<file path="config.mk">
export PLATFORM = ihp-sg13g2
export DESIGN_NAME = frame_strobe_gen_flat
export DESIGN_NICKNAME = d
export VERILOG_FILES = /design/src/rtl/frame_strobe_gen_pkg.sv /design/src/rtl/frame_strobe_gen_if.sv /design/src/rtl/frame_strobe_gen_cmd_decode.sv /design/src/rtl/frame_strobe_gen.sv /design/src/flat_wrapper.sv
export SDC_FILE = /design/constraint.sdc
export NUM_CORES = 1
export LEC_CHECK = 0
export BUFFER_PORTS_ARGS = -buffer_cell sg13g2_buf_2
export CORE_MARGIN = 20
export CORE_UTILIZATION = 45
export DETAILED_ROUTE_END_ITERATION = 7
export PLACE_DENSITY = 0.74
export SLEW_MARGIN = 10
export SYNTH_ARGS = -nofsm -noshare
export SYNTH_HDL_FRONTEND = slang
export SYNTH_SLANG_ARGS = --single-unit
</file>
<file path="constraint.sdc">
create_clock -name CLK -period 1.4 [get_ports CLK]
set_clock_uncertainty 0.15 [all_clocks]
set_input_delay 0.21 -clock CLK [delete_from_list [all_inputs] [get_ports CLK]]
set_output_delay 0.21 -clock CLK [all_outputs]
set_load 0.01 [all_outputs]
</file>
<file path="src/rtl/frame_strobe_gen_pkg.sv">
// ---------------------------------------------------------------------------
// frame_cfg_pkg : shared types, command field layout and helpers for frame_strobe_gen
// Revision 1.0 : initial release
// ---------------------------------------------------------------------------
`default_nettype none

package frame_cfg_pkg;

  typedef enum logic [1:0] {
    ST_UNSYNC     = 2'd0,
    ST_SYNC       = 2'd1,
    ST_STROBE     = 2'd2,
    ST_SETUP_HOLD = 2'd3
  } state_t;

  localparam int c_COL_MSB   = 31;
  localparam int c_COL_LSB   = 27;
  localparam int c_FRAME_MSB = 26;
  localparam int c_FRAME_LSB = 20;

  localparam logic [31:0] c_SYNC_WORD_DEFAULT   = 32'hFAB0_FAB1;
  localparam logic [31:0] c_DESYNC_WORD_DEFAULT = 32'hFAB0_FAB0;

  // One bit of a one-hot frame vector: true when the frame index selects position pos.
  function automatic logic frame_hit(input logic [6:0] frame, input int unsigned pos);
    return {25'd0, frame} == pos;
  endfunction

endpackage

`default_nettype wire

</file>
<file path="src/rtl/frame_strobe_gen_if.sv">
// ---------------------------------------------------------------------------
// frame_strobe_gen_if : command word input and frame-strobe output bundle
// Revision 1.0 : initial release
// ---------------------------------------------------------------------------
`default_nettype none

interface frame_strobe_gen_if #(
  parameter int MaxFramesPerCol  = 20,
  parameter int FrameSelectWidth = 5
);
  logic [31:0]                 WriteData;
  logic                        WriteStrobe;
  logic                        Ready;
  logic [FrameSelectWidth-1:0] FrameSelect;
  logic [MaxFramesPerCol-1:0]  FrameStrobe_O;
  logic                        FrameStrobe;
  logic                        Synced;
  logic                        AddrError;

  modport master (
    output WriteData, WriteStrobe,
    input  Ready, FrameSelect, FrameStrobe_O, FrameStrobe, Synced, AddrError
  );

  modport slave (
    input  WriteData, WriteStrobe,
    output Ready, FrameSelect, FrameStrobe_O, FrameStrobe, Synced, AddrError
  );
endinterface

`default_nettype wire

</file>
<file path="src/rtl/frame_strobe_gen_cmd_decode.sv">
// ---------------------------------------------------------------------------
// frame_cmd_decode : combinational field extraction and address range check
// Revision 1.0 : initial release
// ---------------------------------------------------------------------------
`default_nettype none

module frame_cmd_decode
  import frame_cfg_pkg::*;
#(
  parameter int          MaxFramesPerCol  = 20,
  parameter int          FrameSelectWidth = 5,
  parameter int          NumCols          = 14,
  parameter logic [31:0] SyncWord         = c_SYNC_WORD_DEFAULT,
  parameter logic [31:0] DesyncWord       = c_DESYNC_WORD_DEFAULT
) (
  input  wire logic [31:0]                 i_word,
  output logic                             o_is_sync,
  output logic                             o_is_desync,
  output logic                             o_valid,
  output logic                             o_error,
  output logic [FrameSelectWidth-1:0]      o_column,
  output logic [MaxFramesPerCol-1:0]       o_onehot
);

  logic [4:0] w_col_field;
  logic [6:0] w_frame_field;

  assign w_col_field   = i_word[c_COL_MSB:c_COL_LSB];
  assign w_frame_field = i_word[c_FRAME_MSB:c_FRAME_LSB];

  assign o_is_sync   = (i_word == SyncWord);
  assign o_is_desync = (i_word == DesyncWord);

  // Range check uses the full field width, so no index ever wraps into range.
  assign o_valid = ({27'd0, w_col_field} < NumCols) &&
                   ({25'd0, w_frame_field} < MaxFramesPerCol);
  assign o_error = ~o_valid;

  generate
    if (FrameSelectWidth < 5) begin : g_col_trunc
      assign o_column = w_col_field[FrameSelectWidth-1:0];
    end else if (FrameSelectWidth == 5) begin : g_col_same
      assign o_column = w_col_field;
    end else begin : g_col_ext
      assign o_column = {{(FrameSelectWidth-5){1'b0}}, w_col_field};
    end
  endgenerate

  generate
    for (genvar i = 0; i < MaxFramesPerCol; i++) begin : g_onehot
      assign o_onehot[i] = frame_hit(w_frame_field, i);
    end
  endgenerate

endmodule

`default_nettype wire

</file>
<file path="src/rtl/frame_strobe_gen.sv">
// ---------------------------------------------------------------------------
// frame_strobe_gen : sync-framed command decoder emitting one frame strobe per valid word
// Optional macro FRAME_STROBE_GUARD_EN adds setup/hold guard cycles. Revision 1.0
// ---------------------------------------------------------------------------
`default_nettype none

module frame_strobe_gen
  import frame_cfg_pkg::*;
#(
  parameter int          MaxFramesPerCol  = 20,
  parameter int          FrameSelectWidth = 5,
  parameter int          NumCols          = 14,
  parameter logic [31:0] SyncWord         = c_SYNC_WORD_DEFAULT,
  parameter logic [31:0] DesyncWord       = c_DESYNC_WORD_DEFAULT
) (
  input wire logic          CLK,
  input wire logic          Reset,
  frame_strobe_gen_if.slave bus
);

  state_t                      r_state;
  logic                        r_ready;
  logic [FrameSelectWidth-1:0] r_fsel;
  logic [MaxFramesPerCol-1:0]  r_fso;
  logic                        r_strobe;
  logic                        r_synced;
  logic                        r_err;
`ifdef FRAME_STROBE_GUARD_EN
  logic                        r_hold_phase;
`endif

  logic                        w_accept;
  logic                        w_is_sync;
  logic                        w_is_desync;
  logic                        w_valid;
  logic                        w_error;
  logic [FrameSelectWidth-1:0] w_column;
  logic [MaxFramesPerCol-1:0]  w_onehot;

  frame_cmd_decode #(
    .MaxFramesPerCol  (MaxFramesPerCol),
    .FrameSelectWidth (FrameSelectWidth),
    .NumCols          (NumCols),
    .SyncWord         (SyncWord),
    .DesyncWord       (DesyncWord)
  ) u_decode (
    .i_word      (bus.WriteData),
    .o_is_sync   (w_is_sync),
    .o_is_desync (w_is_desync),
    .o_valid     (w_valid),
    .o_error     (w_error),
    .o_column    (w_column),
    .o_onehot    (w_onehot)
  );

  assign w_accept = bus.WriteStrobe & r_ready;

  always_ff @(posedge CLK) begin
    if (Reset) begin
      r_state      <= ST_UNSYNC;
      r_ready      <= 1'b1;
      r_fsel       <= '0;
      r_fso        <= '0;
      r_strobe     <= 1'b0;
      r_synced     <= 1'b0;
      r_err        <= 1'b0;
`ifdef FRAME_STROBE_GUARD_EN
      r_hold_phase <= 1'b0;
`endif
    end else begin
      case (r_state)
        ST_UNSYNC: begin
          if (w_accept && w_is_sync) begin
            r_state  <= ST_SYNC;
            r_synced <= 1'b1;
            r_err    <= 1'b0;
          end
        end

        ST_SYNC: begin
          if (w_accept) begin
            if (w_is_desync) begin
              r_state  <= ST_UNSYNC;
              r_synced <= 1'b0;
            end else if (w_is_sync) begin
              r_err <= 1'b0;
            end else if (w_valid) begin
              r_fsel  <= w_column;
              r_fso   <= w_onehot;
              r_ready <= 1'b0;
`ifdef FRAME_STROBE_GUARD_EN
              // Address goes out first; the strobe follows in the next cycle.
              r_state      <= ST_SETUP_HOLD;
              r_hold_phase <= 1'b0;
`else
              r_strobe <= 1'b1;
              r_state  <= ST_STROBE;
`endif
            end else if (w_error) begin
              r_err <= 1'b1;
            end
          end
        end

        ST_STROBE: begin
          r_strobe <= 1'b0;
`ifdef FRAME_STROBE_GUARD_EN
          r_state      <= ST_SETUP_HOLD;
          r_hold_phase <= 1'b1;
`else
          r_fso   <= '0;
          r_ready <= 1'b1;
          r_state <= ST_SYNC;
`endif
        end

`ifdef FRAME_STROBE_GUARD_EN
        ST_SETUP_HOLD: begin
          if (!r_hold_phase) begin
            r_strobe <= 1'b1;
            r_state  <= ST_STROBE;
          end else begin
            r_fso        <= '0;
            r_ready      <= 1'b1;
            r_hold_phase <= 1'b0;
            r_state      <= ST_SYNC;
          end
        end
`endif

        default: r_state <= ST_UNSYNC;
      endcase
    end
  end

  assign bus.Ready         = r_ready;
  assign bus.FrameSelect   = r_fsel;
  assign bus.FrameStrobe_O = r_fso;
  assign bus.FrameStrobe   = r_strobe;
  assign bus.Synced        = r_synced;
  assign bus.AddrError     = r_err;

endmodule

`default_nettype wire

</file>
<file path="src/flat_wrapper.sv">
// flat-port wrapper written by rule: the top's interface ports become plain ports
module frame_strobe_gen_flat import frame_cfg_pkg::*;
#(
  parameter int          MaxFramesPerCol  = 20,
  parameter int          FrameSelectWidth = 5,
  parameter int          NumCols          = 14,
  parameter logic [31:0] SyncWord         = c_SYNC_WORD_DEFAULT,
  parameter logic [31:0] DesyncWord       = c_DESYNC_WORD_DEFAULT
)
  (CLK, Reset, bus_WriteData, bus_WriteStrobe, bus_Ready, bus_FrameSelect, bus_FrameStrobe_O, bus_FrameStrobe, bus_Synced, bus_AddrError);
  frame_strobe_gen_if #(.MaxFramesPerCol(MaxFramesPerCol), .FrameSelectWidth(FrameSelectWidth)) bus_i ();
  input wire logic CLK;
  input wire logic Reset;
  input wire logic [$bits(bus_i.WriteData)-1:0] bus_WriteData;
  input wire logic [$bits(bus_i.WriteStrobe)-1:0] bus_WriteStrobe;
  output wire logic [$bits(bus_i.Ready)-1:0] bus_Ready;
  output wire logic [$bits(bus_i.FrameSelect)-1:0] bus_FrameSelect;
  output wire logic [$bits(bus_i.FrameStrobe_O)-1:0] bus_FrameStrobe_O;
  output wire logic [$bits(bus_i.FrameStrobe)-1:0] bus_FrameStrobe;
  output wire logic [$bits(bus_i.Synced)-1:0] bus_Synced;
  output wire logic [$bits(bus_i.AddrError)-1:0] bus_AddrError;
  assign bus_i.WriteData = bus_WriteData;
  assign bus_i.WriteStrobe = bus_WriteStrobe;
  assign bus_Ready = bus_i.Ready;
  assign bus_FrameSelect = bus_i.FrameSelect;
  assign bus_FrameStrobe_O = bus_i.FrameStrobe_O;
  assign bus_FrameStrobe = bus_i.FrameStrobe;
  assign bus_Synced = bus_i.Synced;
  assign bus_AddrError = bus_i.AddrError;
  frame_strobe_gen #(.MaxFramesPerCol(MaxFramesPerCol), .FrameSelectWidth(FrameSelectWidth), .NumCols(NumCols), .SyncWord(SyncWord), .DesyncWord(DesyncWord)) u_core (.CLK(CLK), .Reset(Reset), .bus(bus_i));
endmodule
</file>
==> flow_metrics.tcl, run 1 <==
set metrics [dict create \
    status "finished clean" \
    clock-root-buffer "buf_4" \
    rr_worst_depth 5 \
    tap_cells 0 \
    cts_sinks 31 \
    rows 20 \
    finalSetupTns_ns 0 \
    clk_latency_ns 0.22 \
    yosys_warnings 1 \
    cp-start-kind "register" \
    crit_type "reg -> reg" \
    fp.dieW_um 120 \
    final_nets 336 \
    slew_headroom 0.888 \
    clockBufferDepth 2 \
    synth-seq-cells 31 \
    htree_levels 3 \
    period_needed_ns 1.30 \
    endpoint_kind "register" \
    die_area_mm2 0.0145 \
    maxCapViolCount 0 \
    startpoint "u_core.r_state[0]$_SDFFE_PP0P_" \
    cp-endpoint "u_core.bus.FrameStrobe_O[4]$_SDFFE_PP0P_" \
    initial_core_util 0.479 \
    grt_max_degree 9 \
    fmax_mhz 772 \
    rr_startpoint "u_core.r_state[0]$_SDFFE_PP0P_" \
    worstHoldPathType "in -> reg" \
    n_antenna_cell 0 \
    fin_ws_ns 0.104 \
    synth_area_mm2 0.00290 \
    clkSlewWorstSetupHoldPaths_ns 0.04 \
    die_h_um 120 \
    hold_buffers 0 \
    grt_antenna_before_repair 0 \
    grt_pass1_wl_um 10200 \
    ys_top_cells_by_count "nand2_1 (39), dfrbpq_1 (31), a21oi_1 (26), nand3_1 (25), nor2_1 (6)" \
    numCtsBuffers 9 \
    cp.required_ns 1.35 \
    tightest_slew_ns 0.281 \
    syn_area_per_cell_um2 15.7 \
    seq_area_frac_synth 0.523 \
    synth.distinct_cells 26 \
    core_area_mm2 0.00606 \
    synth_largest_area_cell "dfrbpq_1" \
    viasPerCell 5.28 \
    r2r_end "u_core.bus.FrameStrobe_O[4]$_SDFFE_PP0P_" \
    drc_errors 0 \
    via_count 1583 \
    synth_top_area_frac 0.523 \
    hold_viol_final 0 \
    grt_util_all_layers 0.0661 \
    rsz0062_at_grt "no" \
    port_buffers 63 \
    wl_per_cell_um 21.9 \
    dp_hpwl_um 5490 \
    wirelength_um 6570 \
    io_pins 64 \
    post-place-ws_ns 0.0153 \
    drv_fanout 0 \
    period_share 0.926 \
    power.leakage_nw 143 \
    syn2layout_area_growth_pct 35.9 \
    ir_drop_mv 3.70 \
    slew_viol_final 0 \
    cts_tree "built" \
    grt-ovfl-total 0 \
    first_pass_iters 4 \
    place_congestion 0.557 \
    r2r_slack_ns 0.10 \
    p_per_area_mw_per_mm2 437 \
    setup_viol 0 \
    ys.flop_type "dfrbpq_1" \
    ctsResizeCount 0 \
    layout-drive-gt1-share 0.267 \
    hold_ws_ns 0.0255 \
    drtAntennaViolNets 0 \
    grt_pass1_vias 1621 \
    drt_iter0_markers 101 \
    postCtsSetupRepairBufs 0 \
    synthCells 185 \
    ys_top_cells_by_area "dfrbpq_1 (52%), nand2_1 (9.8%), a21oi_1 (8.1%), nand3_1 (7.8%), nor4_2 (2.3%)" \
    yosysMostFrequentCell "nand2_1" \
    worstPathArrival_ns 1.24 \
    path_max_fanout 5 \
]
-- registers in the layout (all words and copies together) (netlist names) --
| register | flops |
|---|---|
| u_core.bus.AddrError | 1 |
| u_core.bus.FrameSelect | 5 |
| u_core.bus.FrameStrobe | 1 |
| u_core.bus.FrameStrobe_O | 20 |
| u_core.bus.Ready | 1 |
| u_core.bus.Synced | 1 |
| u_core.r_state | 2 |
-- cells in the final DEF (no fill, tap or decap), drive strengths merged, types with 4 or more instances in the layout --
master  count
a21oi      26
buf        92
dfrbpq     31
inv         7
nand2      39
nand2b      5
nand3      25
nand4       4
nor2        7
nor2b       5
nor3        4
nor4        6
tiehi      31
-- worst min path at each step --
| stage | startpoint | to | slack, ns | cells past startpoint |
|---|---|---|---|---|
| 4_1_cts | bus_WriteData[29] | u_core.bus.FrameSelect[2]$_SDFFE_PP0P_ | 0.02 | 3 |
| 3_5_place_dp | u_core.bus.FrameStrobe_O[16]$_SDFFE_PP0P_ | u_core.bus.FrameStrobe_O[16]$_SDFFE_PP0P_ | 0.14 | 2 |
| 2_1_floorplan | u_core.bus.FrameSelect[4]$_SDFFE_PP0P_ | u_core.bus.FrameSelect[4]$_SDFFE_PP0P_ | 0.14 | 1 |
| 6_report | bus_WriteData[27] | u_core.bus.FrameSelect[0]$_SDFFE_PP0P_ | 0.03 | 3 |
| 5_1_grt | Reset | u_core.bus.FrameStrobe_O[18]$_SDFFE_PP0P_ | 0.02 | 2 |
| 3_3_place_gp | u_core.bus.FrameSelect[4]$_SDFFE_PP0P_ | u_core.bus.FrameSelect[4]$_SDFFE_PP0P_ | 0.12 | 1 |
-- final cells by class --
class                      count  area, µm²
timing repair buffer          83        751
fill                         352       2120
tie                           31        225
sequential                    31       1520
multi-input combinational    139       1280
clock inverter                 1       5.44
inverter                       6       38.1
clock buffer                   9        131
-- critical path: stages, from the launching register on --
cell	delay, ns
dfrbpq_1	0.25
nor2b_1	0.08
or4_1	0.22
nor3_1	0.24
nand3_1	0.14
a21oi_1	0.09
-- report_power, final --
part	total (mW)	switching (mW)	internal, mW
Combinational	0.0883	0.0508	0.0375
Clock	0.443	0.206	0.236
Sequential	1.19	0.000000000175	1.19
-- metrics by stage --
| step | instances | util | area [µm²] | power [mW] |
|---|---|---|---|---|
| after floorplan | 215 | - | 3120 | 1.24 |
| after CTS | 300 | 0.651 | 3940 | 1.74 |
| after detailed placement | 290 | 0.628 | 3810 | 1.29 |
| after global placement | 290 | 0.628 | 3810 | 1.29 |
| final | 300 | 0.651 | 3940 | 1.72 |
| after global routing | 300 | 0.651 | 3940 | 1.77 |
-- routing by layer --
layer   global-route usage  wire, µm
Metal2               0.173      3540
Metal3               0.100      2920
Metal4                   0       108
Metal5                   0         4
-- cell families (layout without fill, tap and decap cells) --
| group | after synthesis | in the layout | share of synthesized area |
|---|---|---|---|
| buffers and inverters | 14 | 99 | 0.0350 |
| DFF | 31 | 31 | 0.523 |
| AOI/OAI and AO/OA | 34 | 34 | 0.114 |
| other | 1 | 31 | 0.00250 |
| and+or+nand+nor | 105 | 105 | 0.326 |
Power figures use the tool's default switching activity.
==> inputs of run 2 (changes only) <==
--- a/config.mk
+++ b/config.mk
@@ -9,6 +9,7 @@
 export CORE_MARGIN = 20
 export CORE_UTILIZATION = 45
 export DETAILED_ROUTE_END_ITERATION = 7
+export MAX_ROUTING_LAYER = Metal4
 export PLACE_DENSITY = 0.74
 export SLEW_MARGIN = 10
 export SYNTH_ARGS = -nofsm -noshare
==> run 2 against run 1 <==
Net effect:
- sequential power about the same
- combinational power about the same
- maximum frequency down 0.97%
- register-to-register slack about the same
- global-route usage up 2.6 points
- largest power group unchanged
==> flow_metrics.tcl, run 2 (same netlist as run 1, synthesis figures left out) <==
set metrics [dict create \
    cts_sinks 31 \
    whs_endpoint "u_core.bus.FrameSelect[0]$_SDFFE_PP0P_" \
    p_per_area_mw_per_mm2 437 \
    fin_util 0.652 \
    wl_per_cell_um 22.0 \
    fin_ws_ns 0.0916 \
    hold_viol_final 0 \
    numCtsBuffers 9 \
    dp_hpwl_um 5490 \
    r2r_slack_ns 0.09 \
    wl_metal2_um 3540 \
    route.metal4.wl_um 152 \
    cp-start-kind "register" \
    post-place-ws_ns 0.0153 \
    grt_pass1_wl_um 10300 \
    fp.dieW_um 120 \
    place_congestion 0.697 \
    wirelength_um 6610 \
    die_area_mm2 0.0145 \
    clockBufferDepth 2 \
    grt_max_degree 9 \
    path_buf_inv 1 \
    rr_worst_depth 6 \
    drtAntennaViolNets 0 \
    power.leakage_nw 142 \
    tightest_slew_ns 0.272 \
    htree_levels 3 \
    final_cell_mix "buf_2 (64), nand2_1 (39), dfrbpq_1 (31), tiehi (31), a21oi_1 (26)" \
    power.total_mw 1.73 \
    io_pins 64 \
    worstHoldPathType "in -> reg" \
    path_max_fanout 5 \
    largest_reg_flops 20 \
    worstPathArrival_ns 1.25 \
    ir_drop_mv 3.76 \
    grt_pass1_vias 1634 \
    final_common_cell "buf_2" \
    fill_cells 351 \
    crit_slowest_cell "dfrbpq_1" \
    drt_iter0_markers 83 \
    holdPathStages 3 \
    fmax_mhz 764 \
    period_share 0.935 \
    grt_util_all_layers 0.0924 \
    slowest_delay_ns 0.25 \
    via_count 1592 \
    status "finished clean" \
    min_from "bus_WriteData[27]" \
    slew_viol_final 0 \
    first_pass_iters 4 \
    cp.required_ns 1.34 \
    setup_viol 0 \
    crit_type "reg -> reg" \
    rsz0062_at_grt "no" \
    viasPerCell 5.31 \
    port_buffers 63 \
    rr_startpoint "u_core.r_state[0]$_SDFFE_PP0P_" \
    syn2layout_area_growth_pct 36.1 \
    core_area_mm2 0.00606 \
    rows 20 \
    metal3WireLength_um 2920 \
    finalSetupTns_ns 0 \
    r2r_end "u_core.bus.FrameStrobe_O[14]$_SDFFE_PP0P_" \
    final_nets 336 \
    die_h_um 120 \
    tap_cells 0 \
    grt-ovfl-total 0 \
    layout-drive-gt1-share 0.270 \
    maxCapViolCount 0 \
    drv_fanout 0 \
    cts_tree "built" \
    slew_headroom 0.892 \
    n_antenna_cell 0 \
    initial_core_util 0.479 \
    drc_errors 0 \
    clk_latency_ns 0.22 \
    grt_antenna_before_repair 0 \
    endpoint_kind "register" \
    period_needed_ns 1.31 \
    hold_buffers 0 \
    path_cells "nor2b_1 -> or4_1 -> nor3_1 -> buf_1 -> nand3_1 -> a21oi_1" \
    critPathTopFamily "simple AND/OR/NAND/NOR gates" \
    clkSlewWorstSetupHoldPaths_ns 0.04 \
    clock-root-buffer "buf_4" \
]
==> run 2: changes by cell type in the layout (fill, tap and decap cells not counted) <==
cell | previous run | this run
nor3_2 | 0 | 1
nor3_1 | 4 | 3
==> run 2: stage by stage <==
stage	cell area, µm²	hold slack (ns)	cells
after global placement	3810	0.119	290
final	3950	0.0224	300
after floorplan	3120	0.136	215
after global routing	3950	0.0192	300
after CTS	3940	0.0184	300
after detailed placement	3810	0.137	290
==> run 2: worst max-delay path by stage <==
stage | startpoint | end | slack [ns] | cells after the start
after floorplan | bus_WriteData[11] | u_core.r_state[0]$_SDFFE_PP0P_ | 0.19 | 5
after global placement | bus_WriteData[22] | u_core.r_state[0]$_SDFFE_PP0P_ | 0.008 | 6
after detailed placement | bus_WriteData[22] | u_core.r_state[0]$_SDFFE_PP0P_ | 0.02 | 6
after CTS | u_core.r_state[0]$_SDFFE_PP0P_ | u_core.bus.FrameStrobe_O[4]$_SDFFE_PP0P_ | 0.09 | 5
after global routing | u_core.r_state[0]$_SDFFE_PP0P_ | u_core.bus.FrameStrobe_O[14]$_SDFFE_PP0P_ | 0.007 | 6
final | u_core.r_state[0]$_SDFFE_PP0P_ | u_core.bus.FrameStrobe_O[14]$_SDFFE_PP0P_ | 0.09 | 6
==> run 2: worst register-to-register path, stage delays in order, from the launching register on <==
cell	delay, ns
dfrbpq_1	0.25
nor2b_1	0.08
or4_1	0.23
nor3_1	0.12
buf_1	0.14
nand3_1	0.11
a21oi_1	0.10
==> run 2: cell type report <==
| type | instances | area, µm² | area share |
|---|---|---|---|
| multi-input combinational | 139 | 1280 | 0.325 |
| sequential | 31 | 1520 | 0.384 |
| inverter | 6 | 38.1 | 0.00964 |
| timing repair buffer | 83 | 751 | 0.190 |
| tie | 31 | 225 | 0.0569 |
| clock buffer | 9 | 131 | 0.0331 |
| clock inverter | 1 | 5.44 | 0.00138 |
==> run 2: report_power, final <==
part            switching, mW  total (mW)  internal (mW)
sequential     0.000000000176        1.19           1.19
clock                   0.211       0.447          0.236
combinational          0.0510      0.0886         0.0376
total                   0.262        1.73           1.47
==> run 2: routing by layer <==
metal,vias to the layer above,global-route usage,part of all wire
Metal5,-,-,0
Metal4,0,0,0.023
Metal3,31,0.100,0.44
Metal2,693,0.174,0.54
Metal1,868,-,-
==> run 2: timing repair <==
action,in CTS,in global routing
gates resized for setup,0,1
setup buffers,0,0
setup endpoints to repair,0,1
==> inputs of run 3 (changes only) <==
--- a/config.mk
+++ b/config.mk
@@ -5,12 +5,13 @@
 export SDC_FILE = /design/constraint.sdc
 export NUM_CORES = 1
 export LEC_CHECK = 0
+export ABC_AREA = 1
 export BUFFER_PORTS_ARGS = -buffer_cell sg13g2_buf_2
-export CORE_MARGIN = 20
+export CORE_MARGIN = 22
 export CORE_UTILIZATION = 45
 export DETAILED_ROUTE_END_ITERATION = 7
 export MAX_ROUTING_LAYER = Metal4
-export PLACE_DENSITY = 0.74
+export PLACE_DENSITY = 0.73
 export SLEW_MARGIN = 10
 export SYNTH_ARGS = -nofsm -noshare
 export SYNTH_HDL_FRONTEND = slang
==> run 3 against run 2 <==
Net effect:
- core utilization down 2.9 points
- power hardly changed
- maximum frequency rose by 7.7%
- final cell count rose by 11%
- combinational power is 10% higher
- clock power fell by 2%
- register-to-register slack improved by 0.09 ns
- setup slack better by 0.093 ns
- routed wire length grew 2.3%
- cell area is 2.7% higher
- global-route usage fell by 0.98 points
- sequential cell count unchanged
==> flow_metrics.tcl, run 3 <==
set metrics [dict create \
    grt_util_all_layers 0.0826 \
    grt_pass1_vias 1646 \
    power.total_mw 1.73 \
    clockBufferDepth 2 \
    final_cell_mix "buf_2 (67), nand2_1 (42), dfrbpq_1 (31), tiehi (31), a21oi_1 (29)" \
    first_pass_iters 4 \
    syn2layout_area_growth_pct 32.7 \
    clk_latency_ns 0.22 \
    place_congestion 0.648 \
    die_h_um 126 \
    tap_cells 0 \
    tightest_slew_ns 0.268 \
    port_buffers 63 \
    die_area_mm2 0.0160 \
    seq_area_frac_synth 0.496 \
    synth_area_mm2 0.00306 \
    worstHoldPathType "in -> reg" \
    hold_buffers 1 \
    setup_viol 0 \
    rr_startpoint "u_core.r_state[0]$_SDFFE_PP0P_" \
    synth_comb_area_leader "simple AND/OR/NAND/NOR gates" \
    maxCapViolCount 0 \
    yosys_warnings 1 \
    ys_top_cells_by_count "nand2_1 (42), dfrbpq_1 (31), a21oi_1 (29), inv_1 (25), o21ai_1 (25)" \
    numCtsBuffers 9 \
    grt_antenna_before_repair 0 \
    wl_per_cell_um 20.3 \
    cp_common_cell "buf_1" \
    core_area_mm2 0.00652 \
    synthSimpleGateAreaFrac 0.268 \
    rows 21 \
    postCtsSetupRepairBufs 0 \
    min_from "bus_WriteData[30]" \
    ctsResizeCount 0 \
    ys_top_cells_by_area "dfrbpq_1 (50%), nand2_1 (10%), a21oi_1 (8.6%), o21ai_1 (7.4%), nand3_1 (5.3%)" \
    slew_viol_final 0 \
    synth-seq-cells 31 \
    drc_errors 0 \
    hold_viol_final 0 \
    initial_core_util 0.470 \
    drv_fanout 0 \
    power.leakage_nw 166 \
    period_needed_ns 1.22 \
    path_max_fanout 8 \
    final_common_cell "buf_2" \
    period_share 0.868 \
    synth.mux.area_fraction 0 \
    synth.distinct_cells 19 \
    drtAntennaViolNets 0 \
    synthCells 217 \
    crit_slowest_cell "dfrbpq_1" \
    yosysMostFrequentCell "nand2_1" \
    wirelength_um 6760 \
    status "finished clean" \
    syn_area_per_cell_um2 14.1 \
    viasPerCell 4.83 \
    layout-drive-gt1-share 0.240 \
    cp-start-kind "register" \
    r2r_end "u_core.bus.FrameStrobe_O[13]$_SDFFE_PP0P_" \
    rr_worst_depth 8 \
    cp.required_ns 1.34 \
    path_buf_inv 5 \
    final_nets 369 \
    slowest_delay_ns 0.18 \
    cts_tree "built" \
    ir_drop_mv 7.24 \
    endpoint_kind "register" \
    clkSlewWorstSetupHoldPaths_ns 0.04 \
    grt_pass1_wl_um 10200 \
    dp_hpwl_um 5750 \
    crit_type "reg -> reg" \
    fmax_mhz 823 \
    r2r_slack_ns 0.18 \
    largest_reg_flops 20 \
    path_cells "buf_1 -> nor2_1 -> inv_1 -> buf_1 -> nand2_2 -> buf_2 -> buf_1 -> a21oi_1" \
    htree_levels 3 \
    holdPathStages 3 \
    worstPathArrival_ns 1.16 \
    ys.flop_type "dfrbpq_1" \
    grt-ovfl-total 0 \
    io_pins 64 \
    p_per_area_mw_per_mm2 426 \
    drt_iter0_markers 59 \
    via_count 1608 \
    n_antenna_cell 0 \
    critPathTopFamily "buffers and inverters" \
    whs_endpoint "u_core.bus.FrameSelect[3]$_SDFFE_PP0P_" \
    finalSetupTns_ns 0 \
    fp.dieW_um 126 \
    rsz0062_at_grt "no" \
    synth_largest_area_cell "dfrbpq_1" \
    synth_compound_area_frac 0.160 \
    synth_xor_area_frac 0 \
    cts_sinks 31 \
    fin_util 0.623 \
    clock-root-buffer "buf_4" \
    synth_top_area_frac 0.496 \
    slew_headroom 0.893 \
    grt_max_degree 9 \
]
-- run 3: changes by cell type in the layout (fill, tap and decap cells not counted), moves of 7 or more --
cell,change
inv_1,+20
nand3_1,-7
nor2_1,+12
o21ai_1,+22
-- run 3: power by group --
part | switching (mW) | internal [mW] | total (mW)
Clock | 0.201 | 0.236 | 0.437
Combinational | 0.0577 | 0.0402 | 0.0979
Sequential | 0.0000000844 | 1.19 | 1.19
-- run 3: cell type report --
cell class                 instances  area (µm²)
multi-input combinational        153        1310
fill                             384        2460
inverter                          25         136
sequential                        31        1520
clock buffer                       9         131
tie                               31         225
timing repair buffer              83         733
clock inverter                     1        5.44
-- run 3: worst max-delay path by stage --
| stage | end | slack [ns] | depth (start not counted) | startpoint |
|---|---|---|---|---|
| floorplan | u_core.bus.FrameSelect[1]$_SDFFE_PP0P_ | 0.22 | 6 | bus_WriteData[29] |
| global placement | u_core.bus.AddrError$_SDFFE_PP0P_ | 0.005 | 13 | bus_WriteData[28] |
| detailed placement | u_core.bus.AddrError$_SDFFE_PP0P_ | -0.04 | 13 | bus_WriteData[28] |
| CTS | u_core.bus.FrameStrobe_O[6]$_SDFFE_PP0P_ | 0.18 | 7 | u_core.r_state[0]$_SDFFE_PP0P_ |
| global route | u_core.bus.FrameStrobe_O[6]$_SDFFE_PP0P_ | 0.02 | 7 | u_core.r_state[0]$_SDFFE_PP0P_ |
| finish | u_core.bus.FrameStrobe_O[13]$_SDFFE_PP0P_ | 0.18 | 8 | u_core.r_state[0]$_SDFFE_PP0P_ |
-- run 3: worst register-to-register path, delay by kind of cell (launching register included) --
kind | cells | stage delay, ns
flip-flops | 1 | 0.18
AND/OR/NAND/NOR | 2 | 0.19
buffers and inverters | 5 | 0.50
AO/OA/AOI/OAI | 1 | 0.07
-- run 3: per-stage QoR --
| step | instances | hold WS, ns | cell area, µm² | setup WS (ns) |
|---|---|---|---|---|
| after floorplan | 247 | 0.113 | 3280 | 0.218 |
| after global placement | 322 | 0.127 | 3910 | 0.00525 |
| after detailed placement | 322 | 0.127 | 3910 | -0.0408 |
| after CTS | 333 | 0.0438 | 4060 | 0.176 |
| after global routing | 333 | 0.0509 | 4060 | 0.0239 |
| final | 333 | 0.0524 | 4060 | 0.185 |
-- run 3: cells by family after synthesis --
family                 count (synthesis)
AOI/OAI and AO/OA                     54
buffers and inverters                 32
DFF                                   31
other                                  1
and+or+nand+nor                       99
-- run 3: routing by layer --
metal   track usage  vias to the layer above  routed length, µm
Metal1            -                      946                  -
Metal2        0.160                      645               4060
Metal3       0.0864                       17               2600
Metal4            0                        0                102
Metal5            -                        -                  0
